===== src/rtl/osiris_uart_rx_pkg.sv =====
// osiris_uart_pkg: shared UART types and constants.
// Optional feature macro: OSIRIS_UART_RX_PARITY_EN (adds the PARITY state).
package osiris_uart_pkg;

    localparam int UART_DATA_BITS            = 8;
    localparam int UART_CLKS_PER_BIT_DEFAULT = 434;   // 50 MHz / 115200 baud

    // Receiver FSM states; shared with the transmitter to come.
    typedef enum logic [2:0] {
        ST_IDLE   = 3'd0,
        ST_START  = 3'd1,
        ST_DATA   = 3'd2,
`ifdef OSIRIS_UART_RX_PARITY_EN
        ST_PARITY = 3'd3,
`endif
        ST_STOP   = 3'd4,
        ST_BREAK  = 3'd5
    } uart_rx_state_t;

endpackage


===== src/rtl/osiris_uart_rx_if.sv =====
// osiris_uart_rx_if: byte hand-over from the UART receiver to its consumer.
// master = receiver (drives data/valid), slave = consumer (drives ready).
interface osiris_uart_rx_if;
    import osiris_uart_pkg::*;

    logic [UART_DATA_BITS-1:0] rx_data;
    logic                      rx_valid;
    logic                      rx_ready;

    modport master (output rx_data, output rx_valid, input rx_ready);
    modport slave  (input rx_data, input rx_valid, output rx_ready);

endinterface


===== src/rtl/osiris_uart_rx_sync_2ff.sv =====
// osiris_sync_2ff: generic two-flop synchronizer with a configurable reset value.
module osiris_sync_2ff #(
    parameter logic RST_VAL = 1'b0
) (
    input  logic clk,
    input  logic rst_n,
    input  logic i_d,
    output logic o_q
);

    logic r_meta;
    logic r_sync;

    // Two-stage capture of the asynchronous input.
    always_ff @(posedge clk or negedge rst_n) begin
        if (!rst_n) begin
            r_meta <= RST_VAL;
            r_sync <= RST_VAL;
        end else begin
            r_meta <= i_d;
            r_sync <= r_meta;
        end
    end

    assign o_q = r_sync;

endmodule


===== src/rtl/osiris_uart_rx.sv =====
// osiris_uart_rx: 8N1 UART receiver with a single-entry valid/ready holding
// register and one-cycle framing / parity / overrun pulses.
// Optional feature macro: OSIRIS_UART_RX_PARITY_EN (even parity bit after data).
module osiris_uart_rx
    import osiris_uart_pkg::*;
#(
    parameter int CLKS_PER_BIT = UART_CLKS_PER_BIT_DEFAULT
) (
    input  logic                clk,
    input  logic                rst_n,
    input  logic                uart_rx,
    osiris_uart_rx_if.master    rx_if,
    output logic                rx_busy,
    output logic                frame_err,
    output logic                parity_err,
    output logic                overrun
);

    localparam int                CNT_W    = $clog2(CLKS_PER_BIT);
    localparam logic [CNT_W-1:0]  CNT_HALF = CNT_W'(CLKS_PER_BIT / 2 - 1);
    localparam logic [CNT_W-1:0]  CNT_FULL = CNT_W'(CLKS_PER_BIT - 1);
    localparam logic [2:0]        LAST_BIT = 3'(UART_DATA_BITS - 1);

    logic                      w_rx;
    uart_rx_state_t            r_state;
    logic [CNT_W-1:0]          r_cnt;
    logic [2:0]                r_idx;
    logic [UART_DATA_BITS-1:0] r_shreg;
    logic [UART_DATA_BITS-1:0] r_data;
    logic                      r_valid;
    logic                      r_rx_prev;
    logic                      r_frame_err;
    logic                      r_overrun;
    logic                      w_hs;
`ifdef OSIRIS_UART_RX_PARITY_EN
    logic                      r_par;
    logic                      r_par_bad;
    logic                      r_parity_err;
`endif

    osiris_sync_2ff #(.RST_VAL(1'b1)) u_sync (
        .clk   (clk),
        .rst_n (rst_n),
        .i_d   (uart_rx),
        .o_q   (w_rx)
    );

    assign w_hs = r_valid && rx_if.rx_ready;

    // Frame FSM, bit timing, shift register, holding register and error pulses.
    always_ff @(posedge clk or negedge rst_n) begin
        if (!rst_n) begin
            r_state     <= ST_IDLE;
            r_cnt       <= '0;
            r_idx       <= '0;
            r_shreg     <= '0;
            r_data      <= '0;
            r_valid     <= 1'b0;
            r_rx_prev   <= 1'b1;
            r_frame_err <= 1'b0;
            r_overrun   <= 1'b0;
`ifdef OSIRIS_UART_RX_PARITY_EN
            r_par        <= 1'b0;
            r_par_bad    <= 1'b0;
            r_parity_err <= 1'b0;
`endif
        end else begin
            r_frame_err <= 1'b0;
            r_overrun   <= 1'b0;
`ifdef OSIRIS_UART_RX_PARITY_EN
            r_parity_err <= 1'b0;
`endif
            r_rx_prev   <= w_rx;
            // A plain handshake empties the holding register; a completion
            // in the same cycle overrides this below.
            if (w_hs)
                r_valid <= 1'b0;

            case (r_state)
                ST_IDLE: begin
                    if (r_rx_prev && !w_rx) begin
                        r_cnt   <= CNT_HALF;
                        r_state <= ST_START;
                    end
                end
                ST_START: begin
                    if (r_cnt == '0) begin
                        if (w_rx) begin
                            r_state <= ST_IDLE;            // false start
                        end else begin
                            r_cnt   <= CNT_FULL;
                            r_idx   <= '0;
`ifdef OSIRIS_UART_RX_PARITY_EN
                            r_par   <= 1'b0;
`endif
                            r_state <= ST_DATA;
                        end
                    end else begin
                        r_cnt <= r_cnt - 1'b1;
                    end
                end
                ST_DATA: begin
                    if (r_cnt == '0) begin
                        r_shreg <= {w_rx, r_shreg[UART_DATA_BITS-1:1]};  // LSB first
`ifdef OSIRIS_UART_RX_PARITY_EN
                        r_par   <= r_par ^ w_rx;
`endif
                        r_cnt   <= CNT_FULL;
                        if (r_idx == LAST_BIT) begin
`ifdef OSIRIS_UART_RX_PARITY_EN
                            r_state <= ST_PARITY;
`else
                            r_state <= ST_STOP;
`endif
                        end else begin
                            r_idx <= r_idx + 1'b1;
                        end
                    end else begin
                        r_cnt <= r_cnt - 1'b1;
                    end
                end
`ifdef OSIRIS_UART_RX_PARITY_EN
                ST_PARITY: begin
                    if (r_cnt == '0) begin
                        r_par_bad <= r_par ^ w_rx;         // even parity
                        r_cnt     <= CNT_FULL;
                        r_state   <= ST_STOP;
                    end else begin
                        r_cnt <= r_cnt - 1'b1;
                    end
                end
`endif
                ST_STOP: begin
                    if (r_cnt == '0) begin
                        if (!w_rx) begin
                            // Low stop bit wins over any parity error.
                            r_frame_err <= 1'b1;
                            r_state     <= ST_BREAK;
                        end else begin
                            r_state <= ST_IDLE;
`ifdef OSIRIS_UART_RX_PARITY_EN
                            if (r_par_bad) begin
                                r_parity_err <= 1'b1;
                            end else
`endif
                            if (!r_valid || w_hs) begin
                                r_data  <= r_shreg;
                                r_valid <= 1'b1;
                            end else begin
                                r_overrun <= 1'b1;         // keep the old byte
                            end
                        end
                    end else begin
                        r_cnt <= r_cnt - 1'b1;
                    end
                end
                ST_BREAK: begin
                    if (w_rx)
                        r_state <= ST_IDLE;
                end
                default: r_state <= ST_IDLE;
            endcase
        end
    end

    assign rx_if.rx_data  = r_data;
    assign rx_if.rx_valid = r_valid;
    assign rx_busy        = (r_state != ST_IDLE);
    assign frame_err      = r_frame_err;
    assign overrun        = r_overrun;
`ifdef OSIRIS_UART_RX_PARITY_EN
    assign parity_err     = r_parity_err;
`else
    assign parity_err     = 1'b0;
`endif

endmodule

===== src/flat_wrapper.sv =====
// flat-port wrapper written by rule: the top's interface ports become plain ports
module osiris_uart_rx_flat import osiris_uart_pkg::*;
#(
    parameter int CLKS_PER_BIT = UART_CLKS_PER_BIT_DEFAULT
)
  (clk, rst_n, uart_rx, rx_busy, frame_err, parity_err, overrun, rx_if_rx_data, rx_if_rx_valid, rx_if_rx_ready);
  osiris_uart_rx_if rx_if_i ();
  input  logic clk;
  input  logic rst_n;
  input  logic uart_rx;
  output logic rx_busy;
  output logic frame_err;
  output logic parity_err;
  output logic overrun;
  output wire logic [$bits(rx_if_i.rx_data)-1:0] rx_if_rx_data;
  output wire logic [$bits(rx_if_i.rx_valid)-1:0] rx_if_rx_valid;
  input wire logic [$bits(rx_if_i.rx_ready)-1:0] rx_if_rx_ready;
  assign rx_if_rx_data = rx_if_i.rx_data;
  assign rx_if_rx_valid = rx_if_i.rx_valid;
  assign rx_if_i.rx_ready = rx_if_rx_ready;
  osiris_uart_rx #(.CLKS_PER_BIT(CLKS_PER_BIT)) u_core (.clk(clk), .rst_n(rst_n), .uart_rx(uart_rx), .rx_if(rx_if_i), .rx_busy(rx_busy), .frame_err(frame_err), .parity_err(parity_err), .overrun(overrun));
endmodule

===== config.mk =====
export PLATFORM = ihp-sg13g2
export DESIGN_NAME = osiris_uart_rx_flat
export DESIGN_NICKNAME = d
export VERILOG_FILES = /design/src/rtl/osiris_uart_rx_pkg.sv /design/src/rtl/osiris_uart_rx_if.sv /design/src/rtl/osiris_uart_rx_sync_2ff.sv /design/src/rtl/osiris_uart_rx.sv /design/src/flat_wrapper.sv
export SDC_FILE = /design/constraint.sdc
export NUM_CORES = 1
export LEC_CHECK = 0
export BUFFER_PORTS_ARGS = -buffer_cell sg13g2_buf_2
export CAP_MARGIN = 20
export CORE_ASPECT_RATIO = 0.7
export CORE_UTILIZATION = 35
export CTS_CLUSTER_SIZE = 6
export DETAILED_ROUTE_END_ITERATION = 16
export PLACE_DENSITY = 0.61
export SLEW_MARGIN = 20
export SYNTH_ARGS = -nofsm -noshare
export SYNTH_HDL_FRONTEND = slang
export SYNTH_HIERARCHICAL = 1
export SYNTH_SLANG_ARGS = --single-unit
export TNS_END_PERCENT = 5

===== constraint.sdc =====
create_clock -name clk -period 3.2 [get_ports clk]
set_input_delay 0.32 -clock clk [delete_from_list [all_inputs] [get_ports clk]]
set_output_delay 0.32 -clock clk [all_outputs]
set_load 0.02 [all_outputs]

# --- Yosys cells after proc, flatten, opt, wreduce, memory -nomap -nowiden ---
# Cells that the tools add are included.
totals:
  ram_bits: 0
  romBits: 0
  inputBits: 4
  output_inout_bits: 13
  wordCells: 75
  latchBits: 0
  reg_bits: 37
  mem_count: 0
op_classes:
  shift: 0
  reduce_logical: 15
  mux: 32
  n_mul: 0
  addsub: 2
  n_eq_ne: 15
  bitwise_logic: 0
  magnitude_cmp: 0
  div_mod_pow: 0
op_table:
  columns: ["cell", "n"]
  rows:
  - ["9-bit 2-to-1 mux", 5]
  - ["9-bit case mux with 4 select lines", 1]
  - ["3-bit 2-to-1 mux", 11]
  - ["3-bit case mux with 5 select lines", 1]
  - ["1-bit 2-to-1 mux", 12]
  - ["2-bit by 1-bit inequality test with 1-bit output (second input constant)", 5]
  - ["3-bit equality test (second input constant)", 3]
  - ["9-bit logical NOT", 1]
  - ["9-bit by 1-bit subtractor with 9-bit output (second input constant)", 1]
  - ["2-bit inequality test (second input constant)", 4]
  - ["4-bit AND reduction", 2]
  - ["3-bit case mux with 2 select lines", 1]
  - ["6-bit AND reduction", 1]
  - ["5-bit AND reduction", 1]
  - ["4-bit nonzero test", 1]
  - ["3-bit by 1-bit adder with 3-bit output (second input constant)", 1]
  - ["3-bit by 1-bit equality test with 1-bit output (second input constant)", 1]
  - ["3-bit by 2-bit equality test with 1-bit output (second input constant)", 1]
  - ["3-bit logical NOT", 1]
  - ["3-bit inequality test (second input constant)", 1]
  - ["3-bit nonzero test", 1]
  - ["1-bit logical AND", 2]
  - ["1-bit logical NOT", 2]
  - ["2-bit 2-to-1 mux", 1]
  - ["3 further kinds", 3]

# --- Longest topological paths before layout ---
# Gate-level depths: netlist of the first run.
depth:
  ltp_word: 6
  depth_mapped: 8
  mapped_depth_nobuf: 6

# --- Hierarchy ---
# Netlist of the first run, hierarchy kept.
by_module_without_submodules:
  columns: ["mod", "n_inst", "cells_per_inst", "seq_area_each_um2", "area_each_um2"]
  rows:
  - ["osiris_uart_rx", 1, 166, 1714.6, 3077.2]
  - ["osiris_sync_2ff", 1, 4, 98.0, 112.5]

# --- Worst setup path before layout of the first run ---
# OpenSTA, ideal clock, no wires.
synth_timing:
  path_kind: "register to register"
  startpoint: "register u_core.r_cnt[0]"
  endpoint: "register u_core.r_state[2]"
  t_required_ps: 3071
  arrival_ps: 1136
  stages_incl_launch_ff: 7
  path_slack_ps: 1935
  setup_ps: 129
  period_less_slack_ps: 1265
  path_buffers: 1
  path_cell_list: "dfrbpq_1 nor4_2 nand3_1 buf_4 a221oi_1 mux2_1 o21ai_1"
synth_between:
  elab_chain_len: 3
  elab_cells_between_ends: 5
  classes_between: "eq/ne (3); reduce/logical (2)"
synth_rtl:
  columns: ["item", "line", "text"]
  rows:
  - ["start: declaration", "osiris_uart_rx.sv:26", "logic [CNT_W-1:0] r_cnt;"]
  - ["start signal: assignment", "osiris_uart_rx.sv:99", "r_cnt <= r_cnt - 1'b1;"]
  - ["start signal: assignment", "osiris_uart_rx.sv:119", "r_cnt <= r_cnt - 1'b1;"]
  - ["start signal: assignment", "osiris_uart_rx.sv:154", "r_cnt <= r_cnt - 1'b1;"]
  - ["9-bit logical NOT *", "osiris_uart_rx.sv:87, osiris_uart_rx.sv:103, osiris_uart_rx.sv:134", null]
  - ["2-bit by 1-bit inequality test with 1-bit output (no line)", null, null]
  - ["6-bit AND reduction (no line) *", null, null]
  - ["end signal: assignment", "osiris_uart_rx.sv:89", "r_state <= ST_IDLE;"]
  - ["end signal: assignment", "osiris_uart_rx.sv:138", "r_state <= ST_BREAK;"]
  - ["end signal: assignment", "osiris_uart_rx.sv:140", "r_state <= ST_IDLE;"]
  - ["end: declaration", "osiris_uart_rx.sv:25", "uart_rx_state_t r_state;"]
# Every way passes the cells marked *; elsewhere a longest branch is shown, timed or not.
# A chain may end at the register's enable or synchronous reset.

# --- Worst setup path after layout of the first run ---
# Ends and elaborated chain as after synthesis.

==> results of run 1 <==
-- area by class of cell --
type | count | area [µm²]
Inverter | 13 | 74.39
Multi-Input combinational cell | 111 | 1227
Tie cell | 1 | 7.258
Clock buffer | 9 | 130.6
Clock inverter | 3 | 16.33
Sequential cell | 37 | 1813
Timing Repair Buffer | 26 | 215.9
Fill cell | 529 | 5117
-- worst register-to-register path, stage by stage (launching register included) --
cell,delay [ns]
dfrbpq_1,0.24
nor4_2,0.24
nand3_1,0.36
a221oi_1,0.40
mux2_1,0.24
o21ai_1,0.04
-- power by group --
group / total (µW) / switching (µW) / internal (µW)
combinational: 347 / 216 / 131
sequential: 756 / 43.9 / 712
clock: 214 / 108 / 106
total: 1320 / 367 / 949
-- registers in the layout (all words and copies together), names as in the netlist, 3 cells and up --
register,count
u_core/r_cnt,9
u_core/r_shreg,8
u_core/rx_if.rx_data,8
u_core/r_idx,3
u_core/r_state,3
-- layer usage --
layer,share of wire,global-route usage,vias up
Metal2,0.45,0.09558,561
Metal5,0,0,-
Metal4,0.015,0,0
Metal3,0.53,0.07802,15
Metal1,-,-,682
-- cells in the final DEF (no fill, tap or decap), types with 8 or more instances in the layout --
master    Yosys  final
nand3_1      11     11
inv_1        11     14
a21oi_1       8      8
buf_4         1      9
nor2_1        8      8
buf_1         5     11
dfrbpq_1     37     37
o21ai_1      23     23
buf_2         2     15
nand2_1       8      8
mux2_1       17     17
-- Yosys cell counts, types with 4 or more instances --
master,count
dfrbpq_1,37
o21ai_1,23
mux2_1,17
inv_1,11
nand3_1,11
a21oi_1,8
nand2_1,8
nor2_1,8
nor3_1,7
buf_1,5
nand2b_1,4
or2_1,4
-- worst min path at each step --
stage,slack [ns],from,to
2_1_floorplan,0.18,u_core/u_sync/r_meta,u_core/u_sync/o_q
3_3_place_gp,0.18,u_core/u_sync/r_meta,u_core/u_sync/o_q
3_5_place_dp,0.19,u_core/u_sync/r_meta,u_core/u_sync/o_q
4_1_cts,0.19,uart_rx,u_core/u_sync/r_meta
5_1_grt,0.18,uart_rx,u_core/u_sync/r_meta
6_report,0.20,u_core/u_sync/r_meta,u_core/u_sync/o_q
-- logic make-up after synthesis --
group,count (synthesis),share of synthesized area
mux,18,0.1030
buf+inv,21,0.04494
other cells,1,0.002275
xor+xnor,1,0.004551
simple gates,55,0.1644
flops,37,0.5683
compound gates,37,0.1126
-- per-stage QoR --
| step | std cells | util | area [µm²] | hold WS [ns] | power [µW] |
|---|---|---|---|---|---|
| after floorplan | 170 | - | 3190 | 0.1836 | 1026 |
| after global placement | 188 | 0.3880 | 3337 | 0.1844 | 1107 |
| after detailed placement | 188 | 0.3880 | 3337 | 0.1856 | 1106 |
| after CTS | 200 | 0.4051 | 3484 | 0.1939 | 1320 |
| after global routing | 200 | 0.4051 | 3484 | 0.1831 | 1393 |
| final | 200 | 0.4051 | 3484 | 0.1962 | 1317 |
==> results.txt, run 1 <==
----------------------------------------------------
[Logic synthesis]
  Largest area contributor in the netlist ... dfrbpq_1
  Net count after synthesis ... between 150 and 200
  Yosys top cell area share ... 0.5683
  Post-synth top flop ... dfrbpq_1
  Total number of yosys warnings ... 5
  Avg Cell Area, Syn ... roughly 19 µm²
  Register area share after synthesis ... 0.5683
  Seq cells post-synth ... 37
  Synthesized netlist cell count ... between 150 and 200
  Mapped Area ... around 3200 µm²
  Area contributors post-synth ... dfrbpq_1 (57%), mux2_1 (9.7%), o21ai_1 (6.5%)
  Distinct cells, synth ... 32

[Floorplan]
  Die Span X ... around 150 µm
  Starting Density ... 0.3709
  CORE AREA ... between 8000 and 9000 µm²
  Tap cell instance count ... 0
  Number of placed I/O pins ... 17
  Die H ... between 100 and 150 µm
  Overall die area ... around 17,000 µm²
  Rows ... 20

[CTS]
  TritonCTS Buffers ... 9
  Number of setup buffers added after CTS ... 0
  Root cell of the clock tree ... buf_4
  Clock net sink count ... 37
  Deepest clock path buffer count ... 2
  Total number of H-tree levels ... 3
  Number of cells upsized or downsized after cts ... 0
  Quantity of hold-fixing buffers added after cts ... 0
  Clock latency on the worst-skew pair ... around 0.22 ns
  TritonCTS clock tree ... done
  Clock transition at the register clock pins on the worst setup and hold paths after CTS ... around 0.050 ns

[Setup path]
  Critical path buffers and inverters ... 0
  Startpoint of the worst register-to-register path ... u_core/r_cnt[0]
  Maximum fanout encountered on the critical timing path ... 7
  Crit path max-delay cell type ... a221oi_1
  Stage delay of the slowest cell on the critical path ... a little under 0.4 ns
  Data required, critical path ... roughly 3.3 ns
  Arrival @ worst endpoint ... between 1.5 and 2 ns
  Number of logic stages on the critical path including buffering ... 5
  Crit-path cells ... nor4_2 > nand3_1 > a221oi_1 > mux2_1 > o21ai_1
  Top Family by Delay on Critical Path ... simple AND/OR/NAND/NOR gates
  R2R Setup Slk ... approximately 1.6 ns
  Destination of the worst register-to-register timing path ... u_core/r_state[2]
  Origin of the worst setup path ... u_core/r_cnt[0]
  Endpoint class of the critical path ... flop
  Worst reg2reg path depth ... 5
  Worst setup path end ... u_core/r_state[2]
  Kind of critical path ... flop to flop
  Sort of element at the start of the critical path ... flop

[Detailed routing]
  Violation count after the first detailed-route iteration ... 89
  Via/cell ratio ... around 6.3
  Number of detailed-routing iterations run before antenna repair ... 4
  Total routed wire length on the Metal2 layer ... 2.181 mm
  Number of vias after detailed routing ... around 1,300
  Total length of routed Metal3 wires ... around 2.6 mm
  Metal4 routed WL ... 73 µm
  Total routed wirelength ... 4.819 mm
  Drc violations ... 0
  Number of routed nets with antenna violations ... 0
  Post-detailed-route wirelength per cell ... approximately 24 µm

[Global routing]
  Largest net degree at the start of global routing ... 9
  Total routing usage reported by global routing ... 0.04293
  Number of global-route vias before repair ... 1,332
  Initial antenna violation count ... 0
  Wire length of the first global-routing pass ... roughly 8.0 mm
  Leftover overflow at the end of global routing ... 0

[STA]
  Final number of setup-violating endpoints ... 0
  Max-slew violation count ... 0
  Max-fanout violation count ... 0
  Final Worst Setup Slack ... approximately 1.6 ns
  Final Cycle Share ... 0.5120
  Unrepaired setup endpoints after global routing ... false
  Final Hold Vio Count ... 0
  Worst Clk Skew ... ~0.0058 ns
  Slew HR ... 0.8360
  Slew of the pin with the lowest slew margin ... about 0.4 ns
  Crit path time final ... roughly 1.6 ns
  Fmax achieved ... just over 600 MHz
  Post-Route Setup TNS ... 0 ns

[Final layout]
  Fraction of final layout cells with drive strength greater than 1 ... 0.1550
  Layout Nets ... 203
  Final antenna diode count ... 0
  Area Growth Syn to Fin ... 9.215%

[Power and ir drop]
  Power per cell area ... between 300 and 400 nW/µm²
  Peak VDD IR ... 0.002074 V
  Leak ... 0.3357 µW

[Placement]
  Placer congestion estimate ... between 0.4 and 0.5
  Detailed Place HPWL ... approximately 3.5 mm
  Number of port buffers ... 15
  Worst setup slack before clock tree synthesis ... 1.607 ns

[Run status]
  Status ... finished clean

[Worst hold path]
  Min-delay worst type ... flop to flop
  Hold-critical path depth ... 0

[Job]
  # Max-Cap Violations ... 0

----------------------------------------------------
No activity file was read; power rests on OpenSTA's default activity.
==> run 2, diff against run 1 <==
--- a/config.mk
+++ b/config.mk
@@ -5,6 +5,7 @@
 export SDC_FILE = /design/constraint.sdc
 export NUM_CORES = 1
 export LEC_CHECK = 0
+export ABC_AREA = 1
 export BUFFER_PORTS_ARGS = -buffer_cell sg13g2_buf_2
 export CAP_MARGIN = 20
 export CORE_ASPECT_RATIO = 0.7
==> constraint.sdc (replaced) <==
create_clock -name clk -period 1.51 [get_ports clk]
set_input_delay 0.151 -clock clk [delete_from_list [all_inputs] [get_ports clk]]
set_output_delay 0.151 -clock clk [all_outputs]
set_load 0.02 [all_outputs]
==> results.txt, run 2 <==
----------------------------------------------------
[Placement]
  Detailed Place HPWL ... 3.609 mm (+2.8%)
  Worst setup slack before clock tree synthesis ... 0.1411 ns (-1.466 ns)
  Number of port buffers ... 15 (unchanged)
  Placer congestion estimate ... 0.4620 (+1.0%)

[Floorplan]
  Number of placed I/O pins ... 17 (unchanged)
  CORE AREA ... 8564 µm² (-0.42%)
  Die Span X ... 149.0 µm (about the same)
  Die H ... 114.8 µm (about the same)
  Tap cell instance count ... 0 (unchanged)
  Starting Density ... 0.3716 (+0.0007242)
  Overall die area ... 17,100 µm² (-0.17%)
  Rows ... 20 (unchanged)

[Logic synthesis]
  Net count after synthesis ... 202 (+16%)
  Seq cells post-synth ... 37 (unchanged)
  Synthesized netlist cell count ... 198 (+16%)
  Combinational family with the most area after synthesis ... simple AND/OR/NAND/NOR gates
  Avg Cell Area, Syn ... 16.07 µm² (-14%)
  Register area share after synthesis ... 0.5696 (+0.001296)
  Mapped Area ... 3182 µm² (-0.23%)
  Xor and xnor area share after synthesis ... 0.01824 (+0.01369)
  Most instantiated cells after synthesis ... nand2_1 (66), dfrbpq_1 (37), inv_1 (18)
  Fraction of the mapped netlist area in compound gates ... 0.06042 (-0.05220)
  Total number of yosys warnings ... 5 (unchanged)
  Area contributors post-synth ... dfrbpq_1 (57%), nand2_1 (15%), a21oi_1 (3.7%)
  Distinct cells, synth ... 25 (-22%)
  Largest area contributor in the netlist ... dfrbpq_1
  Yosys top cell area share ... 0.5696 (+0.001296)
  Simple-gate share of the synthesized area ... 0.2617 (+0.09730)
  Mux cell area share after synthesis ... 0.02851 (-0.07445)
  Post-synth top flop ... dfrbpq_1
  Most common cell in the netlist ... nand2_1

[Final layout]
  FF/Latch Area ... 1813 µm² (unchanged)
  Area occupied by multi-input gates ... 1174 µm² (-4.3%)
  Final antenna diode count ... 0 (unchanged)
  Largest reg by FF count ... u_core/r_cnt
  Layout Nets ... 238 (+17%)
  Fraction of final layout cells with drive strength greater than 1 ... 0.1447 (-0.01032)
  Flip-flop count of the largest register after layout ... 9 (unchanged)
  Top library cells by usage in the layout, fill and taps aside ... nand2_1 (66), dfrbpq_1 (37), inv_1 (21)
  Number of inserted filler cells in the final layout ... 536 (+1.3%)
  Most common cell after layout, fill and taps aside ... nand2_1
  Post-layout utilization of the core ... 0.4117 (+0.006590)
  Area Growth Syn to Fin ... 10.78%

[Detailed routing]
  Number of detailed-routing iterations run before antenna repair ... 5 (+1)
  Post-detailed-route wirelength per cell ... 20.35 µm (-16%)
  Total length of routed Metal3 wires ... 2.601 mm (+1.4%)
  Violation count after the first detailed-route iteration ... 41 (-54%)
  Drc violations ... 0 (unchanged)
  Metal4 routed WL ... 28 µm (-62%)
  Number of routed nets with antenna violations ... 0 (unchanged)
  Total routed wirelength ... 4.782 mm (-0.77%)
  Number of vias after detailed routing ... 1,348 (+7.2%)
  Via/cell ratio ... 5.736 (-8.8%)
  Total routed wire length on the Metal2 layer ... 2.130 mm (-2.3%)

[STA]
  Worst Clk Skew ... 0.004005 ns (-0.001828 ns)
  Final Worst Setup Slack ... 0.1146 ns (-1.447 ns)
  Fmax achieved ... 716.6 MHz (+17%)
  Crit path time final ... 1.395 ns (-0.2429 ns)
  Post-Route Setup TNS ... 0 ns (unchanged)
  Final Hold Vio Count ... 0 (unchanged)
  Slew HR ... 0.8803 (+0.04424)
  Final Cycle Share ... 0.9241 (+0.4121)
  Final number of setup-violating endpoints ... 0 (unchanged)
  Slew of the pin with the lowest slew margin ... 0.3002 ns (-0.1109 ns)
  Max-fanout violation count ... 0 (unchanged)
  Max-slew violation count ... 0 (unchanged)
  Unrepaired setup endpoints after global routing ... false

[Global routing]
  Total routing usage reported by global routing ... 0.04304 (+0.0001113)
  Leftover overflow at the end of global routing ... 0 (unchanged)
  Initial antenna violation count ... 0 (unchanged)
  Number of global-route vias before repair ... 1,417 (+6.4%)
  Wire length of the first global-routing pass ... 7.804 mm (-2.5%)
  Largest net degree at the start of global routing ... 9 (unchanged)

[Power and ir drop]
  Total chip power ... 2813 µW (+110%)
  Peak VDD IR ... 0.01007 V (+390%)
  Power per cell area ... 798.0 nW/µm² (+110%)
  Leak ... 0.3282 µW (-2.2%)

[CTS]
  Clock transition at the register clock pins on the worst setup and hold paths after CTS ... 0.04 ns (about the same)
  Total number of H-tree levels ... 3 (unchanged)
  Number of setup buffers added after CTS ... 0 (unchanged)
  Root cell of the clock tree ... buf_4
  TritonCTS Buffers ... 9 (unchanged)
  Clock net sink count ... 37 (unchanged)
  Deepest clock path buffer count ... 2 (unchanged)
  Clock latency on the worst-skew pair ... 0.23 ns (about the same)
  Number of cells upsized or downsized after cts ... 0 (unchanged)
  Quantity of hold-fixing buffers added after cts ... 0 (unchanged)
  TritonCTS clock tree ... done

[Worst hold path]
  Min-delay worst type ... input port to flop

[Setup path]
  Sort of element at the start of the critical path ... flop
  Maximum fanout encountered on the critical timing path ... 5 (-2)
  Endpoint class of the critical path ... flop
  Kind of critical path ... flop to flop
  Arrival @ worst endpoint ... 1.50 ns (-0.24 ns)
  Data required, critical path ... 1.62 ns (-1.68 ns)

[Run status]
  Status ... finished clean

[Job]
  # Max-Cap Violations ... 0 (unchanged)

----------------------------------------------------
[run 2: kinds of logic after synthesis]
kind of cell,Yosys count
mux,5
buf+inv,26
xor+xnor,4
compound gates,21
flops,37
simple gates,104
other cells,1
[run 2: power breakdown]
group | switching (µW) | internal [µW]
combinational | 477 | 273
sequential | 71.4 | 1540
clock | 226 | 224
[run 2: area by class of cell]
| type | count | share of cell area |
|---|---|---|
| Inverter | 21 | 0.03397 |
| Tie cell | 1 | 0.002059 |
| Multi-Input combinational cell | 134 | 0.3330 |
| Clock inverter | 3 | 0.004632 |
| Timing Repair Buffer | 30 | 0.07514 |
| Clock buffer | 9 | 0.03706 |
| Sequential cell | 37 | 0.5142 |
[run 2: through the flow]
stage,hold slack [ns],std cells,area (µm²)
after floorplan,0.1836,198,3182
after global placement,0.1854,223,3378
after detailed placement,0.1885,223,3378
after CTS,0.01544,235,3525
after global routing,0.001510,235,3525
final,0.02588,235,3525
[run 2: layer usage]
layer	up-vias	share of wire	GRT usage
Metal5	-	0.0044	0
Metal1	730	-	-
Metal2	603	0.45	0.08436
Metal4	2	0.0059	0
Metal3	13	0.54	0.08674
[run 2: critical path: stages (launching register included)]
cell      delay (ns)
dfrbpq_1        0.22
nor2_2          0.11
nand4_1         0.15
nor3_2          0.13
nand3_1         0.15
buf_2           0.14
nor2b_1         0.19
a21oi_1         0.12
a21oi_1         0.08
[run 2: final timing paths]
path                                         to            startpoint  cells after the start  slack, ns
max                             u_core/r_idx[1]       u_core/r_cnt[0]                      8       0.11
max reg2reg                     u_core/r_idx[1]       u_core/r_cnt[0]                      8       0.11
min                        u_core/u_sync/r_meta               uart_rx                      2       0.03
min in group asynchronous     u_core/r_state[1]                 rst_n                      1       0.13
min reg2reg                   u_core/u_sync/o_q  u_core/u_sync/r_meta                      0       0.20
max in group asynchronous       u_core/r_cnt[3]                 rst_n                      3       0.98
